This run uses the ASAP7 PDK with modified .lib files. The gates' delay, capacitance and power values were changed, so the results differ from those of the original ASAP7. The other PDK files (.lef, .gds, wire RC) are unchanged.

===== src/rtl/step_run_ctrl.sv =====
// rtl/step_run_ctrl.sv - step/run/halt clock-enable sequencer for the core
module step_run_ctrl #(
    parameter int RUN_DIV = 4,
    parameter int CNT_W   = 16
) (
    input  logic             clk,
    input  logic             rst,
    input  logic             step_btn,
    input  logic             run_btn,
    input  logic             halt_req,
    output logic             cpu_en,
    output logic             running,
    output logic             halted,
    output logic [CNT_W-1:0] step_count
);

    localparam int DIV_W = (RUN_DIV > 1) ? $clog2(RUN_DIV) : 1;
    localparam logic [DIV_W-1:0] DIV_LAST = DIV_W'(RUN_DIV - 1);

    typedef enum logic [1:0] {
        S_PAUSED,
        S_STEP,
        S_RUN,
        S_HALTED
    } state_t;

    state_t           state;
    state_t           state_nxt;
    logic [DIV_W-1:0] div_cnt;
    logic [DIV_W-1:0] div_nxt;
    logic             step_q;
    logic             run_q;
    logic             step_rise;
    logic             run_rise;

    assign step_rise = step_btn & ~step_q;
    assign run_rise  = run_btn & ~run_q;

    // Edge registers reset high so a button held through reset must be released first.
    always_ff @(posedge clk) begin
        if (!rst) begin
            state      <= S_PAUSED;
            div_cnt    <= '0;
            step_q     <= 1'b1;
            run_q      <= 1'b1;
            step_count <= '0;
        end else begin
            state   <= state_nxt;
            div_cnt <= div_nxt;
            step_q  <= step_btn;
            run_q   <= run_btn;
            if (cpu_en && (step_count != {CNT_W{1'b1}})) begin
                step_count <= step_count + CNT_W'(1);
            end
        end
    end

    always_comb begin
        state_nxt = state;
        div_nxt   = div_cnt;
        if (halt_req && (state != S_HALTED)) begin
            state_nxt = S_HALTED;
            div_nxt   = '0;
        end else begin
            case (state)
                S_PAUSED: begin
                    if (run_rise) begin
                        state_nxt = S_RUN;
                        div_nxt   = '0;
                    end else if (step_rise) begin
                        state_nxt = S_STEP;
                    end
                end
                S_STEP: state_nxt = S_PAUSED;
                S_RUN: begin
                    if (run_rise) begin
                        state_nxt = S_PAUSED;
                        div_nxt   = '0;
                    end else if (div_cnt == DIV_LAST) begin
                        div_nxt = '0;
                    end else begin
                        div_nxt = div_cnt + DIV_W'(1);
                    end
                end
                S_HALTED: state_nxt = S_HALTED;
                default:  state_nxt = S_PAUSED;
            endcase
        end
    end

    assign cpu_en  = (state == S_STEP) || ((state == S_RUN) && (div_cnt == DIV_LAST));
    assign running = (state == S_RUN);
    assign halted  = (state == S_HALTED);

endmodule


===== config.mk =====
export PLATFORM = asap7
export DESIGN_NAME = step_run_ctrl
export DESIGN_NICKNAME = d
export VERILOG_FILES = /design/src/rtl/step_run_ctrl.sv
export SDC_FILE = /design/constraint.sdc
export NUM_CORES = 1
export LEC_CHECK = 0
export CAP_MARGIN = 10
export CORE_MARGIN = 1
export CORE_UTILIZATION = 30
export CORNER = TC
export DETAILED_ROUTE_END_ITERATION = 8
export DONT_BUFFER_PORTS = 1
export PLACE_DENSITY_LB_ADDON = 0.05
export SETUP_SLACK_MARGIN = 2.0
export SYNTH_ARGS = -nofsm -noshare
export SYNTH_HDL_FRONTEND = slang
export SYNTH_SLANG_ARGS = --single-unit
export TC_NLDM_LIB_FILES = /design/modified/asap7sc7p5t_AO_RVT_TT_nldm_211120.lib /design/modified/asap7sc7p5t_INVBUF_RVT_TT_nldm_220122.lib /design/modified/asap7sc7p5t_OA_RVT_TT_nldm_211120.lib /design/modified/asap7sc7p5t_SIMPLE_RVT_TT_nldm_211120.lib /design/modified/asap7sc7p5t_SEQ_RVT_TT_nldm_220123.lib

===== constraint.sdc =====
# times in ps, capacitances in fF
create_clock -name clk -period 250 [get_ports clk]
set_input_delay 50 -clock clk [delete_from_list [all_inputs] [get_ports clk]]
set_output_delay 50 -clock clk [all_outputs]
set_load 0.5 [all_outputs]

===== asap7_excerpts/config.mk =====
# Excerpt of asap7/config.mk
# The design's config.mk overrides what is set with ?=.
export DONT_USE_CELLS          = *x1p*_ASAP7* *xp*_ASAP7*
export DONT_USE_CELLS          += SDF* ICG*
export IO_PLACER_H             ?= M4
export IO_PLACER_V             ?= M5
export MIN_ROUTING_LAYER       ?= M2
export MIN_CLK_ROUTING_LAYER   ?= M4
export MAX_ROUTING_LAYER       ?= M7

===== asap7_excerpts/tech.lef =====
# Excerpt of asap7/lef/asap7_tech_1x_201209.lef
LAYER M2
  TYPE ROUTING ;
  DIRECTION HORIZONTAL ;
  WIDTH 0.018 ;
  PITCH 0.045 0.036 ;
END M2
LAYER M3
  TYPE ROUTING ;
  DIRECTION VERTICAL ;
  PITCH 0.036 ;
  WIDTH 0.018 ;
END M3
LAYER M4
  TYPE ROUTING ;
  DIRECTION HORIZONTAL ;
  PITCH 0.048 ;
  WIDTH 0.024 ;
END M4
LAYER M5
  TYPE ROUTING ;
  DIRECTION VERTICAL ;
  PITCH 0.048 ;
  WIDTH 0.024 ;
END M5
LAYER M6
  TYPE ROUTING ;
  DIRECTION HORIZONTAL ;
  PITCH 0.064 ;
  WIDTH 0.032 ;
END M6
LAYER M7
  TYPE ROUTING ;
  DIRECTION VERTICAL ;
  PITCH 0.064 ;
  WIDTH 0.032 ;
  TYPE ROUTING ;
  DIRECTION VERTICAL ;
END M7
# Excerpt of asap7/lef/asap7sc7p5t_28_R_1x_220121a.lef
SITE asap7sc7p5t
  CLASS CORE ;
  SIZE 0.054 BY 0.270 ;
END asap7sc7p5t

===== asap7_excerpts/setRC.tcl =====
# Excerpt of asap7/setRC.tcl
# Resistance in kohm and capacitance in fF, per um of wire. Final timing uses extracted values instead.
set_layer_rc -layer M2 -resistance 4.62311E-02 -capacitance 1.84542E-01
set_layer_rc -layer M3 -resistance 3.63251E-02 -capacitance 1.53955E-01
set_layer_rc -layer M4 -resistance 2.03083E-02 -capacitance 1.89434E-01
set_layer_rc -layer M5 -resistance 1.93005E-02 -capacitance 1.71593E-01
set_layer_rc -layer M6 -resistance 1.18619E-02 -capacitance 1.76146E-01
set_layer_rc -layer M7 -resistance 1.25311E-02 -capacitance 1.47030E-01
set_wire_rc -signal -resistance 3.23151E-02 -capacitance 1.73323E-01
set_wire_rc -clock -resistance 5.13971E-02 -capacitance 1.44549E-01

===== asap7_excerpts/modified/cells.lib =====
/* Modified .lib (not the original ASAP7 values) */
/* Excerpt of the modified library that the flow read. Cells: for some kinds of gate, the type with
   the most total area after synthesis (run 1). It also covers part of the worst setup path after
   layout (run 1). Delay tables are given for some arcs of that path, cut to the rows and columns
   near its slews and loads. Further tables are examples, with their first few index points only.
   Units and nominal conditions, the same in each file, are given once. Everything else is left out.
   */
/* /design/modified/asap7sc7p5t_AO_RVT_TT_nldm_211120.lib (modified) */
library (asap7sc7p5t_AO_RVT_TT_nldm_211120) {
  delay_model : table_lookup;
  capacitive_load_unit (1,ff);
  leakage_power_unit : "1pW";
  time_unit : "1ps";
  voltage_unit : "1V";
  nom_voltage : 0.7;
  lu_table_template (delay_template_7x7_x1) {
    variable_1 : input_net_transition;
    variable_2 : total_output_net_capacitance;
  }
  cell (AO21x1_ASAP7_75t_R) {
    area : 0.08748;
    leakage_power () {
      value : 131.04;
    }
    pin (Y) {
      direction : output;
      function : "(A1 * A2) + (B)";
      timing () {
        related_pin : "A1";
        timing_sense : positive_unate;
        timing_type : combinational;
        cell_rise (delay_template_7x7_x1) {
          index_1 ("5, 10, 20");
          index_2 ("0.72, 1.44");
          values ( \
            "11.2751, 13.4881", \
            "12.0243, 14.2362", \
            "13.4005, 15.6148" \
          );
        }
      }
    }
    pin (A1) {
      direction : input;
      capacitance : 0.478181;
      rise_capacitance : 0.478181;
      fall_capacitance : 0.470832;
    }
    pin (A2) {
      direction : input;
      capacitance : 0.490217;
      rise_capacitance : 0.490217;
      fall_capacitance : 0.489865;
    }
    pin (B) {
      direction : input;
      capacitance : 0.490834;
      rise_capacitance : 0.485479;
      fall_capacitance : 0.490834;
    }
  }
}
/* /design/modified/asap7sc7p5t_INVBUF_RVT_TT_nldm_220122.lib (modified) */
library (asap7sc7p5t_INVBUF_RVT_TT_nldm_211120) {
  lu_table_template (delay_template_7x7_x1) {
    variable_1 : input_net_transition;
    variable_2 : total_output_net_capacitance;
  }
  power_lut_template (power_template_7x7_x1) {
    variable_1 : input_transition_time;
    variable_2 : total_output_net_capacitance;
  }
  cell (BUFx2_ASAP7_75t_R) {
    area : 0.0729;
    leakage_power () {
      value : 140.519;
    }
    pin (Y) {
      direction : output;
      function : "A";
      timing () {
        related_pin : "A";
        timing_sense : positive_unate;
        timing_type : combinational;
        cell_rise (delay_template_7x7_x1) {
          index_1 ("5, 10, 20");
          index_2 ("1.44, 2.88, 5.76");
          values ( \
            "11.3118, 13.5265, 17.5174", \
            "12.4992, 14.6674, 18.7314", \
            "14.6571, 16.8399, 20.8132" \
          );
        }
      }
    }
    pin (A) {
      direction : input;
      capacitance : 0.416738;
      rise_capacitance : 0.416738;
      fall_capacitance : 0.416699;
    }
  }
  cell (INVx1_ASAP7_75t_R) {
    area : 0.04374;
    leakage_power () {
      value : 36.8343;
    }
    pin (Y) {
      direction : output;
      function : "!A";
      internal_power () {
        related_pin : "A";
        rise_power (power_template_7x7_x1) {
          index_1 ("5, 10");
          index_2 ("0.72, 1.44");
          values ( \
            "0.117929, 0.121014", \
            "0.11275, 0.115661" \
          );
        }
      }
    }
    pin (A) {
      direction : input;
      capacitance : 0.483544;
      rise_capacitance : 0.483544;
      fall_capacitance : 0.483325;
    }
  }
  cell (INVx2_ASAP7_75t_R) {
    area : 0.05832;
    pin (Y) {
      direction : output;
      function : "!A";
      timing () {
        related_pin : "A";
        timing_sense : negative_unate;
        timing_type : combinational;
        cell_rise (delay_template_7x7_x1) {
          index_1 ("10, 20, 40, 80");
          index_2 ("1.44, 2.88");
          values ( \
            "9.02449, 12.1943", \
            "12.0671, 16.1529", \
            "16.2071, 21.891", \
            "21.8271, 29.6944" \
          );
        }
      }
    }
    pin (A) {
      direction : input;
      capacitance : 0.930392;
      rise_capacitance : 0.930392;
      fall_capacitance : 0.929456;
    }
  }
  cell (INVx3_ASAP7_75t_R) {
    area : 0.0729;
    pin (Y) {
      direction : output;
      function : "!A";
      timing () {
        related_pin : "A";
        timing_sense : negative_unate;
        timing_type : combinational;
        cell_fall (delay_template_7x7_x1) {
          index_1 ("20, 40");
          index_2 ("2.88, 5.76");
          values ( \
            "11.9767, 16.3176", \
            "15.8291, 21.7892" \
          );
        }
      }
    }
    pin (A) {
      direction : input;
      capacitance : 1.37815;
      rise_capacitance : 1.37728;
      fall_capacitance : 1.37815;
    }
  }
}
/* /design/modified/asap7sc7p5t_OA_RVT_TT_nldm_211120.lib (modified) */
library (asap7sc7p5t_OA_RVT_TT_nldm_211120) {
  lu_table_template (delay_template_7x7_x1) {
    variable_1 : input_net_transition;
    variable_2 : total_output_net_capacitance;
  }
  cell (OA21x2_ASAP7_75t_R) {
    area : 0.10206;
    leakage_power () {
      value : 126.254;
    }
    pin (Y) {
      direction : output;
      function : "(A1 * B) + (A2 * B)";
      timing () {
        related_pin : "A1";
        timing_sense : positive_unate;
        timing_type : combinational;
        cell_rise (delay_template_7x7_x1) {
          index_1 ("5, 10, 20");
          index_2 ("1.44, 2.88");
          values ( \
            "13.6727, 16.0633", \
            "14.6585, 17.0475", \
            "16.8043, 19.157" \
          );
        }
      }
    }
    pin (A1) {
      direction : input;
      capacitance : 0.382732;
      rise_capacitance : 0.37753;
      fall_capacitance : 0.382732;
    }
    pin (A2) {
      direction : input;
      capacitance : 0.403575;
      rise_capacitance : 0.402908;
      fall_capacitance : 0.403575;
    }
    pin (B) {
      direction : input;
      capacitance : 0.395131;
      rise_capacitance : 0.395131;
      fall_capacitance : 0.389927;
    }
  }
}
/* /design/modified/asap7sc7p5t_SIMPLE_RVT_TT_nldm_211120.lib (modified) */
library (asap7sc7p5t_SIMPLE_RVT_TT_nldm_211120) {
  lu_table_template (delay_template_7x7_x1) {
    variable_1 : input_net_transition;
    variable_2 : total_output_net_capacitance;
  }
  power_lut_template (power_template_7x7_x1) {
    variable_1 : input_transition_time;
    variable_2 : total_output_net_capacitance;
  }
  cell (AND2x2_ASAP7_75t_R) {
    area : 0.08748;
    pin (Y) {
      direction : output;
      function : "(A * B)";
      timing () {
        related_pin : "A";
        timing_sense : positive_unate;
        timing_type : combinational;
        cell_fall (delay_template_7x7_x1) {
          index_1 ("20, 40, 80");
          index_2 ("2.88, 5.76");
          values ( \
            "27.9609, 33.1323", \
            "34.5565, 39.7788", \
            "44.5384, 50.0173" \
          );
        }
      }
    }
    pin (A) {
      direction : input;
      capacitance : 0.376994;
      rise_capacitance : 0.376994;
      fall_capacitance : 0.36668;
    }
    pin (B) {
      direction : input;
      capacitance : 0.410531;
      rise_capacitance : 0.410299;
      fall_capacitance : 0.410531;
    }
  }
  cell (AND3x1_ASAP7_75t_R) {
    area : 0.08748;
    leakage_power () {
      value : 52.3952;
    }
    pin (Y) {
      direction : output;
      function : "(A * B * C)";
    }
    pin (A) {
      direction : input;
      capacitance : 0.460009;
      rise_capacitance : 0.4595;
      fall_capacitance : 0.460009;
    }
    pin (B) {
      direction : input;
      capacitance : 0.431352;
      rise_capacitance : 0.431352;
      fall_capacitance : 0.422059;
    }
    pin (C) {
      direction : input;
      capacitance : 0.430786;
      rise_capacitance : 0.430786;
      fall_capacitance : 0.420636;
    }
  }
  cell (NAND2x1_ASAP7_75t_R) {
    area : 0.08748;
    leakage_power () {
      value : 97.622;
    }
    pin (Y) {
      direction : output;
      function : "(!A) + (!B)";
      timing () {
        related_pin : "A";
        timing_sense : negative_unate;
        timing_type : combinational;
        cell_rise (delay_template_7x7_x1) {
          index_1 ("5, 10");
          index_2 ("0.72, 1.44, 2.88");
          values ( \
            "7.47151, 9.60574, 13.7684", \
            "8.7066, 10.9109, 15.0597" \
          );
        }
      }
    }
    pin (A) {
      direction : input;
      capacitance : 0.762441;
      rise_capacitance : 0.762441;
      fall_capacitance : 0.734558;
    }
    pin (B) {
      direction : input;
      capacitance : 0.762555;
      rise_capacitance : 0.761409;
      fall_capacitance : 0.762555;
    }
  }
  cell (NOR2x1_ASAP7_75t_R) {
    area : 0.08748;
    leakage_power () {
      value : 54.9821;
    }
    pin (Y) {
      direction : output;
      function : "(!A * !B)";
      timing () {
        related_pin : "A";
        timing_sense : negative_unate;
        timing_type : combinational;
        cell_rise (delay_template_7x7_x1) {
          index_1 ("5, 10, 20");
          index_2 ("0.72, 1.44, 2.88");
          values ( \
            "6.2674, 8.16202, 11.8945", \
            "7.28277, 9.19235, 12.9442", \
            "8.89489, 11.0198, 14.7917" \
          );
        }
      }
    }
    pin (A) {
      direction : input;
      capacitance : 0.921251;
      rise_capacitance : 0.886644;
      fall_capacitance : 0.921251;
    }
    pin (B) {
      direction : input;
      capacitance : 0.935806;
      rise_capacitance : 0.935806;
      fall_capacitance : 0.933533;
    }
  }
  cell (OR4x1_ASAP7_75t_R) {
    area : 0.10206;
    leakage_power () {
      value : 60.4023;
    }
    pin (Y) {
      direction : output;
      function : "(A) + (B) + (C) + (D)";
      timing () {
        related_pin : "C";
        timing_sense : positive_unate;
        timing_type : combinational;
        cell_fall (delay_template_7x7_x1) {
          index_1 ("5, 10, 20");
          index_2 ("1.44, 2.88, 5.76");
          values ( \
            "40.8377, 47.5862, 58.8408", \
            "41.9147, 48.6536, 59.909", \
            "43.9922, 50.7129, 61.979" \
          );
        }
      }
      internal_power () {
        related_pin : "D";
        rise_power (power_template_7x7_x1) {
          index_1 ("5, 10, 20");
          index_2 ("0.72, 1.44");
          values ( \
            "0.0990811, 0.103158", \
            "0.095914, 0.0997959", \
            "0.0918243, 0.0946461" \
          );
        }
      }
    }
    pin (A) {
      direction : input;
      capacitance : 0.482902;
      rise_capacitance : 0.482902;
      fall_capacitance : 0.479923;
    }
    pin (B) {
      direction : input;
      capacitance : 0.447003;
      rise_capacitance : 0.43827;
      fall_capacitance : 0.447003;
    }
    pin (C) {
      direction : input;
      capacitance : 0.443699;
      rise_capacitance : 0.434993;
      fall_capacitance : 0.443699;
    }
    pin (D) {
      direction : input;
      capacitance : 0.459458;
      rise_capacitance : 0.449382;
      fall_capacitance : 0.459458;
    }
  }
  cell (XNOR2x2_ASAP7_75t_R) {
    area : 0.16038;
    leakage_power () {
      value : 160.845;
    }
    pin (Y) {
      direction : output;
      function : "(A * B) + (!A * !B)";
      timing () {
        related_pin : "A";
        timing_sense : positive_unate;
        timing_type : combinational;
        when : "B";
        cell_rise (delay_template_7x7_x1) {
          index_1 ("5, 10");
          index_2 ("1.44, 2.88, 5.76");
          values ( \
            "18.769, 21.9366, 27.3763", \
            "19.7586, 22.9258, 28.3665" \
          );
        }
      }
    }
    pin (A) {
      direction : input;
      capacitance : 0.758671;
      rise_capacitance : 0.755347;
      fall_capacitance : 0.758671;
    }
    pin (B) {
      direction : input;
      capacitance : 0.733471;
      rise_capacitance : 0.733471;
      fall_capacitance : 0.651901;
    }
  }
}
/* /design/modified/asap7sc7p5t_SEQ_RVT_TT_nldm_220123.lib (modified) */
library (asap7sc7p5t_SEQ_RVT_TT_nldm_220123) {
  lu_table_template (delay_template_7x7) {
    variable_1 : input_net_transition;
    variable_2 : total_output_net_capacitance;
  }
  power_lut_template (passive_power_template_7x1) {
    variable_1 : input_transition_time;
  }
  cell (DFFHQNx1_ASAP7_75t_R) {
    area : 0.2916;
    leakage_power () {
      value : 227.44;
    }
    pin (QN) {
      direction : output;
      function : "IQN";
      timing () {
        related_pin : "CLK";
        timing_sense : non_unate;
        timing_type : rising_edge;
        cell_rise (delay_template_7x7) {
          index_1 ("20, 40");
          index_2 ("1.44, 2.88");
          values ( \
            "51.0745, 58.2179", \
            "55.9372, 63.0858" \
          );
        }
      }
    }
    pin (CLK) {
      direction : input;
      capacitance : 0.318073;
      rise_capacitance : 0.317893;
      fall_capacitance : 0.318073;
      internal_power () {
        when : "(!D * !QN)";
        fall_power (passive_power_template_7x1) {
          index_1 ("5, 10, 20");
          values ( \
            "0.677128, 0.673078, 0.666117" \
          );
        }
      }
    }
    pin (D) {
      direction : input;
      capacitance : 0.374411;
      rise_capacitance : 0.374411;
      fall_capacitance : 0.372323;
    }
    ff (IQN,IQNN) {
      clocked_on : "CLK";
      next_state : "!D";
    }
  }
}

The following results are with the modified .lib, not the original.
# == Yosys cells after proc, flatten, opt, wreduce, memory -nomap -nowiden ==
# Cells that the tools add are included.
# word_totals
ff_bits,22
inputBits,5
output_inout_bits,19
# classes
addsub,2
eq_ne,9
mux,8
bitwise_logic,5
reduce_logical,9
# ops
op,n
16-bit by 1-bit adder with 16-bit output (second input constant),1
16-bit != test (second input constant),1
2-bit 2-to-1 mux,6
2-bit case mux with 4 select lines,1
2-bit == test (second input constant),3
2-bit != test (second input constant),2
4-bit != test (second input constant),1
2-bit case mux with 2 select lines,1
2-bit AND reduction,2
1-bit logical AND,3
3-bit by 1-bit != test with 1-bit output (second input constant),1
1-bit NOT,3
2-bit by 1-bit adder with 2-bit output (second input constant),1
1-bit bitwise AND,2
2-bit by 1-bit == test with 1-bit output (second input constant),1
2-bit logical NOT,1
2-bit nonzero test,1
2-bit OR reduction,1
1-bit logical OR,1

# == Depth between registers and ports, before layout ==
# Gate-level depths: netlist (run 1).
# depth
depth_word,6
depth_mapped,7

# == Least setup slack after synthesis (run 1) ==
# OpenSTA, ideal clock, no wires.
# synth_timing
path_kind,register to register
from,reg state[0]
to,reg step_count[9]
setup_time_ps,3.9
arrival_ps,219.0
path_slack_ps,27.1
path_stages_with_launch,7
n_path_buf,1
synth_period_minus_slack_ps,222.9
cell_sequence,DFFHQNx1 > INVx3 > OR4x1 > AND2x2 > OR4x1 > OA211x2 > BUFx6f
# synth_between
elab_chain_len,4
# synth_rtl
element,line_no,rtl
start: declaration,27,state_t state;
start signal: assignment,48,state <= state_nxt;
2-bit == test,91,assign cpu_en = (state == S_STEP) || ((state == S_RUN) && (div_cnt == DIV_LAST));
1-bit logical AND,91,
1-bit logical OR (*),91,
1-bit logical AND (*),52,if (cpu_en && (step_count != {CNT_W{1'b1}})) begin
end signal: assignment,53,step_count <= step_count + CNT_W'(1);
end: declaration,14,output logic [CNT_W-1:0] step_count
# Every way passes the cells marked *; elsewhere a longest branch is shown, timed or not.
# A chain may end at the register's enable or synchronous reset.

# == Worst setup path in the final report (run 1) ==
# layout_timing
from,reg state[0]
to,out cpu_en
# layout_between
elab_chain_len,3
# layout_rtl
element,line_no,rtl
2-bit == test,91,
1-bit logical AND,91,
1-bit logical OR (*),91,
end: declaration,11,"output logic cpu_en,"
# Marks and branches as above.

# == Use of the excerpt's cells after synthesis (run 1) ==
# synth_cells_by_type
cell_type,n,area_um2
DFFHQNx1,22,6.415
OR4x1,10,1.021
INVx1,22,0.962
AND3x1,10,0.875
AND2x2,9,0.787
OA21x2,7,0.714
AO21x1,8,0.700
NOR2x1,8,0.700
BUFx2,7,0.510
NAND2x1,5,0.437
XNOR2x2,2,0.321
INVx3,1,0.073
INVx2,1,0.058
types not in the excerpt (16),39,4.695
total,151,18.269

# == Cell delays on the worst setup path of the routed design (run 1) ==
# Extracted parasitics: loads include the wires, and delays are computed at the effective capacitance, not at the whole load.
# layout_launch
path_kind,register to output
launch_clock_arrival_ps,28.4
# layout_path_arcs
cell_type,pins,edge_in_out,input_wire_delay_ps,input_transition_ps,fanout,load_fF,arc_delay_ps,out_arrival_ps
DFFHQNx1,CLK->QN,rise->rise,0.0,20.2,2,1.95,53.6,82.0
INVx3,A->Y,rise->fall,0.1,26.5,6,4.08,15.0,97.2
OR4x1,C->Y,fall->fall,0.4,17.8,4,2.27,47.3,144.9
AND2x2,A->Y,fall->fall,0.1,26.0,6,4.56,32.8,177.8
INVx2,A->Y,fall->rise,0.3,20.7,2,1.25,11.6,189.7
# layout_path_end
arrival_ps,189.8
required_time_ps,200.0
path_slack_ps,10.2

The following results are with the modified .lib, not the original.
==> results of run 1 <==
how the worst min path moves through the flow:
stage | start | end | slack (ps) | cells after the start
floorplan | step_count[15] | step_count[15] | 43 | 1
detailed placement | step_count[15] | step_count[15] | 46 | 1
finish | rst | state[1] | 18 | 1
global route | rst | state[1] | 15 | 1
CTS | rst | state[1] | 17 | 1
global placement | step_count[15] | step_count[15] | 45 | 1
Yosys cell counts, drive strengths merged:
| library cell | n | area, µm² |
|---|---|---|
| AND5 | 3 | 0.350 |
| AOI211 | 3 | 0.525 |
| NOR2 | 8 | 0.700 |
| AO21 | 8 | 0.700 |
| AOI21 | 1 | 0.117 |
| XNOR2 | 2 | 0.321 |
| AOI221 | 1 | 0.204 |
| AO31 | 2 | 0.467 |
| AND4 | 1 | 0.102 |
| DFFHQN | 22 | 6.42 |
| OR5 | 3 | 0.350 |
| OA21 | 7 | 0.714 |
| OA211 | 4 | 0.467 |
| INV | 24 | 1.09 |
| OAI21 | 2 | 0.233 |
| OR3 | 7 | 0.612 |
| OR2 | 6 | 0.525 |
| AND2 | 9 | 0.787 |
| BUF | 10 | 0.831 |
| OR4 | 11 | 1.14 |
| NOR3 | 1 | 0.160 |
| AO221 | 1 | 0.146 |
| AND3 | 10 | 0.875 |
| NAND2 | 5 | 0.437 |
logic make-up after synthesis:
family,after synthesis
XOR/XNOR,2
flip-flops,22
AO/OA/AOI/OAI,29
AND/OR/NAND/NOR,64
buffers and inverters,34
power breakdown:
part | leakage, nW | total [mW] | internal, mW | switching (mW)
Combinational | 9.05 | 0.0139 | 0.00754 | 0.00635
Clock | 0.211 | 0.0369 | 0.0112 | 0.0258
Sequential | 4.80 | 0.127 | 0.125 | 0.00154
layout make-up:
cell class,count,area share
sequential,22,0.322
timing repair buffer,7,0.0308
tap,56,0.0821
clock buffer,3,0.0110
multi-input combinational,95,0.499
inverter,24,0.0549
per-stage QoR:
| stage | cell area (µm²) | power, mW |
|---|---|---|
| finish | 19.9 | 0.177 |
| CTS | 19.9 | 0.178 |
| detailed placement | 19.7 | 0.145 |
| global route | 19.9 | 0.181 |
| floorplan | 18.3 | 0.145 |
| global placement | 19.7 | 0.145 |
registers in the layout, summed over array words and instances (netlist names):
register,cells
run_q,1
step_count,16
step_q,1
state,2
div_cnt,2
layer usage:
layer | track usage | wire (µm) | vias up | part of all wire
M7 | 0 | 0 | - | 0
M6 | 0 | 0 | 0 | 0
M5 | 0.0175 | 14 | 0 | 0.037
M4 | 0.0289 | 49 | 14 | 0.13
M3 | 0.0895 | 165 | 94 | 0.44
M2 | 0.105 | 149 | 725 | 0.39
M1 | - | - | 521 | -
worst max-delay path, stage by stage, from the launching register on:
cell and delay (ps):
DFFHQNx1 54, INVx3 15, OR4x1 47, AND2x2 33, INVx2 12
==> results.yml, run 1 <==
synthesis:
  synth_comb_area_leader: "simple AND/OR/NAND/NOR gates"
  syn_inst: 151
  synth-seq-cells: 22
  yosysSeqAreaShare: 0.351
  synthSimpleGateAreaFrac: 0.330
  yosys.area_share.adder: 0
  synth_area_um2: 18.3
  syn_area_per_cell_um2: 0.121
  synth_warnings: 1
  synth.distinct_cells: 29
  synth_compound_area_frac: 0.196
  synthesis.nets: 156
  yosys.area_share.xor_xnor: 0.0176
clocking:
  hold_buffers: 0
  clk_path_buf_depth: 2
  tritoncts: "done"
  clkTransAtPathRegs_ps: 20
  htreeDepth: 1
  post_cts_resized: 0
  cts-root-buf: "BUFx2"
  numCtsBuffers: 3
  cts_sinks: 22
  insertion_delay_ps: 29
  postCtsSetupBuffers: 0
route:
  drt_iter0_drc: 21
  routed_wl_um: 378
  routedWlPerCell_um: 1.83
  drc: 0
  vias_per_cell: 6.54
  vias: 1354
  ant_nets: 0
  dr.pass1.iters: 4
power_and_ir_drop:
  power.leakage_nw: 14.1
  p_per_area_nw_per_um2: 8910
  irDropWorstVdd_v: 0.00171
outcome:
  status: "completed"
finish:
  multiInputGateArea_um2: 9.93
  instances_no_fill: 207
  final_cell_mix: "INVx1, DFFHQNx1, OR4x1, AND3x1, AND2x2"
  antenna_cells: 0
  layout-drive-gt1-share: 0.285
  area_growth_pct: 8.94
  layout.nets: 158
  seq_area_um2: 6.42
  fin_util: 0.339
  n_fill_cell: 294
critical_path:
  r2r_slack_ps: 26
  start_kind: "flip-flop"
  endpoint: "cpu_en"
  required_ps: 200
  worst-path-max-fanout: 6
  path_class: "flip-flop to output port"
  ff2ff_path_depth: 5
  worstSetupEndpointType: "output port"
  rr_endpoint: "step_count[13]"
  arrival_ps: 190
  crit_start: "state[0]"
  reg2reg_from: "step_count[8]"
timing:
  setup_ws_ps: 10.2
  tightest_slew_ps: 74.6
  finalHoldViolCount: 0
  maxSlewViolCount: 0
  clock_skew_ps: 2.29
  max_freq_mhz: 4170
  finalCritPeriodShare: 0.959
  fin_crit_ps: 240
  slew-limit-headroom: 0.767
  finalSetupViolCount: 0
  rsz0062_at_grt: "no"
  fin_setup_tns_ps: 0
  hold_ws_ps: 18.1
min_path:
  hold_class: "primary input to flip-flop"
die:
  initial_core_util: 0.311
  placementRows: 28
  die_x_um: 9.80
  ios: 24
  die_h_um: 9.80
  core_area_um2: 58.8
  die_area_um2: 96.1
global_route:
  grt_usage: 0.0491
  grt_pass1_vias: 1232
  grt_pass1_wl_um: 600
  grt_remaining_overflow: 0
  grt_start_max_net_pins: 17
place:
  gp_congestion: 0.527
  port_buffers: 0
  dp_slack_ps: 29.4
  dp_cells: 204
  place_hpwl_um: 294
job:
  maxCapViolations: 0
Power figures use the tool's default switching activity.
==> run 2: changes to the inputs <==
==> constraint.sdc (replaced) <==
# times in ps, capacitances in fF
create_clock -name clk -period 210 [get_ports clk]
set_input_delay 42 -clock clk [delete_from_list [all_inputs] [get_ports clk]]
set_output_delay 42 -clock clk [all_outputs]
set_load 0.5 [all_outputs]
The following results are with the modified .lib, not the original.
==> run 2 against run 1 <==
Compared with the run above: routed wire length increased by 7.4%; global-route usage is 0.35 points higher; clock skew down 0.60 ps; largest cell class unchanged; sequential share of layout area is 3.1 points lower; core utilization up 3.5 points; via count is 3.1% higher; final area grew 10%.
==> results.yml, run 2 (synthesis gave the netlist of run 1 again) <==
timing:
  max_freq_mhz: 4850
  maxSlewViolCount: 0
  fin_crit_ps: 206
  finalCritPeriodShare: 0.983
  rsz0062_at_grt: "yes"
  finalHoldViolCount: 0
  tightest_slew_ps: 73.1
  finalSetupViolCount: 0
  setup_ws_ps: 3.63
  slew-limit-headroom: 0.772
  clock_skew_ps: 1.69
place:
  place_hpwl_um: 314
  port_buffers: 0
  dp_slack_ps: 2.49
  gp_congestion: 0.525
  placed_area_um2: 21.1
critical_path:
  crit_chain: "OR4x1 -> OR4x1 -> INVx1 -> AND5x1 -> AO21x1"
  required_ps: 230
  max_stage_delay_ps: 49
  critPathBufInv: 1
  rr_endpoint: "step_count[13]"
  worst-path-max-fanout: 2
  worstSetupEndpointType: "flip-flop"
  crit_family: "simple AND/OR/NAND/NOR gates"
  path_class: "flip-flop to flip-flop"
  reg2reg_from: "step_count[10]"
  cp_common_cell: "OR4x1"
  r2r_slack_ps: 4
  critPathSlowestCell: "DFFHQNx1"
  ff2ff_path_depth: 5
  arrival_ps: 227
  crit_start: "step_count[10]"
  start_kind: "flip-flop"
power_and_ir_drop:
  p_sw_frac: 0.184
  seq_power_share: 0.707
  power.leakage_nw: 18.9
  p_clk_frac: 0.201
  p_per_area_nw_per_um2: 9660
  p_switching_uw: 39.1
  internal_power_uw: 173
  irDropWorstVdd_v: 0.00201
  p_comb_frac: 0.093
finish:
  final_common_cell: "BUFx3"
  multiInputGateArea_um2: 10.0
  layout.nets: 181
  area_growth_pct: 20.3
  layout-drive-gt1-share: 0.385
  largest_register: "step_count"
  largest_reg_flops: 16
  final_cell_mix: "BUFx3, INVx1, DFFHQNx1"
  antenna_cells: 0
  fin_area_um2: 22.0
  top_regs: "step_count (16), div_cnt (2), state (2)"
  n_fill_cell: 323
  seq_area_um2: 6.42
clocking:
  hold_buffers: 0
  cts-root-buf: "BUFx2"
  insertion_delay_ps: 28
  htreeDepth: 1
  clkTransAtPathRegs_ps: 20
  numCtsBuffers: 3
  clk_path_buf_depth: 2
  cts_sinks: 22
  tritoncts: "done"
global_route:
  grt_start_max_net_pins: 17
  grt_pass1_vias: 1263
  grt_pass1_wl_um: 640
  grt_usage: 0.0526
  grt_remaining_overflow: 0
route:
  routedWlPerCell_um: 1.77
  routed_wl_um: 406
  drt_iter0_drc: 24
  dr.pass1.iters: 4
  drc: 0
  vias_per_cell: 6.07
  vias: 1396
  ant_nets: 0
die:
  placementRows: 28
  die_area_um2: 96.1
  die_h_um: 9.80
  ios: 24
  initial_core_util: 0.311
  core_area_um2: 58.8
  die_x_um: 9.80
min_path:
  hp-start: "rst"
  hold_depth: 1
  hold_end: "state[1]"
  hold_class: "primary input to flip-flop"
outcome:
  status: "completed"
job:
  maxCapViolations: 0
==> run 2: cell types whose count changed in the layout (fill, tap and decap cells not counted) <==
cell	before	now
AO21x2	0	1
AND2x2	9	8
AND2x4	0	1
BUFx3	7	30
AO21x1	8	7
==> run 2: stage by stage <==
step | hold slack, ps | TNS (ps) | total power [mW] | instances | util
after floorplan | 43.2 | -14.7 | 0.173 | 151 | -
after detailed placement | 43.0 | 0 | 0.175 | 219 | 0.358
final | 10.4 | 0 | 0.212 | 230 | 0.374
after global routing | 8.07 | 0 | 0.218 | 230 | 0.374
after CTS | 9.08 | 0 | 0.214 | 226 | 0.368
after global placement | 42.9 | 0 | 0.175 | 219 | 0.358
==> run 2: worst max-delay path by stage <==
stage	to	depth (start not counted)
after global placement	step_count[13]	5
after global routing	cpu_en	4
final	step_count[13]	5
after floorplan	step_count[9]	6
after CTS	cpu_en	4
after detailed placement	step_count[13]	5
==> run 2: what timing repair did <==
action                                 in CTS  in global routing
setup buffers                               4                  4
gates cloned                                0                  0
endpoints found under the hold margin       0                  0
setup endpoints to repair                   3                  6
pin swaps                                   3                  6
gates resized for setup                     0                  1
==> run 2: cell type report <==
cell class | count | share of cell area
Clock buffer | 3 | 0.00995
Inverter | 24 | 0.0497
Multi-Input combinational cell | 95 | 0.455
Timing Repair Buffer | 30 | 0.119
Sequential cell | 22 | 0.292
Tap cell | 56 | 0.0743
==> run 2: per-layer routing <==
metal  up-vias  GRT usage  wire, µm
M1         567          -         -
M2         734      0.115       163
M3          81     0.0998       187
M4          14     0.0260        43
M5           0     0.0162        12
M6           0          0         0
M7           -          0         0
==> run 2: power by group through the flow <==
stage / Clock [mW] / Sequential, mW / Combinational (mW)
final: 0.0426 / 0.150 / 0.0197
after global routing: 0.0466 / 0.150 / 0.0209
after CTS: 0.0443 / 0.150 / 0.0195
after detailed placement: 0 / 0.156 / 0.0189
after global placement: 0 / 0.156 / 0.0188
after floorplan: 0 / 0.156 / 0.0163
==> run 3: changes to the inputs <==
--- a/config.mk
+++ b/config.mk
@@ -12,7 +12,7 @@
 export DETAILED_ROUTE_END_ITERATION = 8
 export DONT_BUFFER_PORTS = 1
 export PLACE_DENSITY_LB_ADDON = 0.05
-export SETUP_SLACK_MARGIN = 2.0
+export SETUP_SLACK_MARGIN = 15.0
 export SYNTH_ARGS = -nofsm -noshare
 export SYNTH_HDL_FRONTEND = slang
 export SYNTH_SLANG_ARGS = --single-unit
==> constraint.sdc (replaced) <==
# times in ps, capacitances in fF
create_clock -name clk -period 242 [get_ports clk]
set_input_delay 48.4 -clock clk [delete_from_list [all_inputs] [get_ports clk]]
set_output_delay 48.4 -clock clk [all_outputs]
set_load 0.5 [all_outputs]
The following results are with the modified .lib, not the original.
==> run 3 against run 2 <==
Compared with the run above: worst hold slack better by 7.3 ps; sequential cell count stayed put; via count is 3.7% lower; maximum frequency is 5.9% lower; worst setup slack better by 19 ps; die area stayed put; total power is 13% lower; core utilization is 1.8 points lower; critical path depth stayed put; critical path type unchanged.
==> results.yml, run 3 (synthesis gave the netlist of run 1 again) <==
route:
  ant_nets: 0
  drc: 0
  routedWlPerCell_um: 1.82
  dr.pass1.iters: 3
  routed_wl_um: 396
  vias_per_cell: 6.17
  vias: 1345
  drt_iter0_drc: 17
die:
  core_area_um2: 58.8
  die_area_um2: 96.1
  initial_core_util: 0.311
  die_x_um: 9.80
  die_h_um: 9.80
  placementRows: 28
  ios: 24
timing:
  maxSlewViolCount: 0
  max_freq_mhz: 4560
  fin_crit_ps: 219
  slew-limit-headroom: 0.775
  fin_setup_tns_ps: 0
  rsz0062_at_grt: "no"
  finalCritPeriodShare: 0.906
  clock_skew_ps: 2.84
  tightest_slew_ps: 72.0
  finalHoldViolCount: 0
  finalSetupViolCount: 0
critical_path:
  worst-path-max-fanout: 4
  crit_start: "step_count[10]"
  rr_endpoint: "step_count[13]"
  required_ps: 262
  worstSetupEndpointType: "flip-flop"
  path_class: "flip-flop to flip-flop"
  endpoint: "step_count[13]"
  start_kind: "flip-flop"
  ff2ff_path_depth: 5
  r2r_slack_ps: 23
  arrival_ps: 240
  reg2reg_from: "step_count[10]"
clocking:
  numCtsBuffers: 3
  htreeDepth: 1
  hold_buffers: 0
  cts_sinks: 22
  cts-root-buf: "BUFx2"
  insertion_delay_ps: 29
  tritoncts: "done"
  clk_path_buf_depth: 2
  clkTransAtPathRegs_ps: 21
place:
  port_buffers: 0
  place_hpwl_um: 304
  placed_area_um2: 20.1
  gp_congestion: 0.509
global_route:
  grt_pass1_wl_um: 617
  grt_pass1_vias: 1233
  grt_start_max_net_pins: 17
  grt_remaining_overflow: 0
  grt_usage: 0.0503
finish:
  antenna_cells: 0
  largest_reg_flops: 16
  largest_register: "step_count"
  layout.nets: 169
  area_growth_pct: 14.5
  fin_area_um2: 20.9
  final_cell_mix: "INVx1, DFFHQNx1, BUFx3"
  layout-drive-gt1-share: 0.333
  top_regs: "step_count (16), div_cnt (2), state (2)"
  n_fill_cell: 304
power_and_ir_drop:
  total_power_uw: 185
  power.leakage_nw: 16.2
  irDropWorstVdd_v: 0.00168
  p_per_area_nw_per_um2: 8840
job:
  maxCapViolations: 0
min_path:
  hold_class: "primary input to flip-flop"
outcome:
  status: "completed"
==> run 3: per-stage QoR <==
stage               worst slack, ps  utilization  hold WS [ps]  instances
floorplan                      19.1            -          43.1        151
global placement               25.2        0.342          45.3        209
detailed placement             24.7        0.342          45.5        209
CTS                            17.5        0.348          15.2        213
global route                   16.7        0.356          15.2        218
finish                         22.7        0.356          17.7        218
==> run 3: timing repair <==
action,in CTS,in global routing
pin swaps,1,2
setup endpoints to repair,1,2
cloned,0,0
resized for setup,1,0
setup buffers,1,5
==> run 3: metal layers <==
metal / GRT usage / vias to the layer above / wire, µm
M4: 0.0230 / 11 / 34
M7: 0 / - / 0
M6: 0 / 0 / 0
M2: 0.119 / 733 / 176
M1: - / 543 / -
M5: 0.00786 / 0 / 7
M3: 0.0947 / 58 / 176
==> run 3: worst max-delay path, stage by stage, from the launching register on <==
cell      delay, ps
DFFHQNx1         56
OR4x1            51
OR4x1            44
INVx1            10
AND5x1           40
AO21x1           11
==> run 3: worst min-delay path by stage <==
stage	startpoint	endpoint	cells past startpoint
floorplan	step_count[15]	step_count[15]	1
global placement	step_count[15]	step_count[15]	1
detailed placement	step_count[15]	step_count[15]	1
CTS	rst	state[1]	1
global route	rst	state[1]	1
finish	rst	step_count[14]	1
==> run 3: final cells by class <==
class	instances	area, µm²	area share
Multi-Input combinational cell	95	9.99	0.477
Sequential cell	22	6.42	0.307
Tap cell	56	1.63	0.0780
Timing Repair Buffer	18	1.57	0.0753
Inverter	24	1.09	0.0523
Clock buffer	3	0.219	0.0105
==> run 3: power by group <==
part	internal [mW]	leakage [nW]	switching [mW]	total, mW
Sequential	0.129	4.80	0.00124	0.130
Clock	0.0115	0.211	0.0259	0.0374
Combinational	0.00975	11.2	0.00739	0.0172
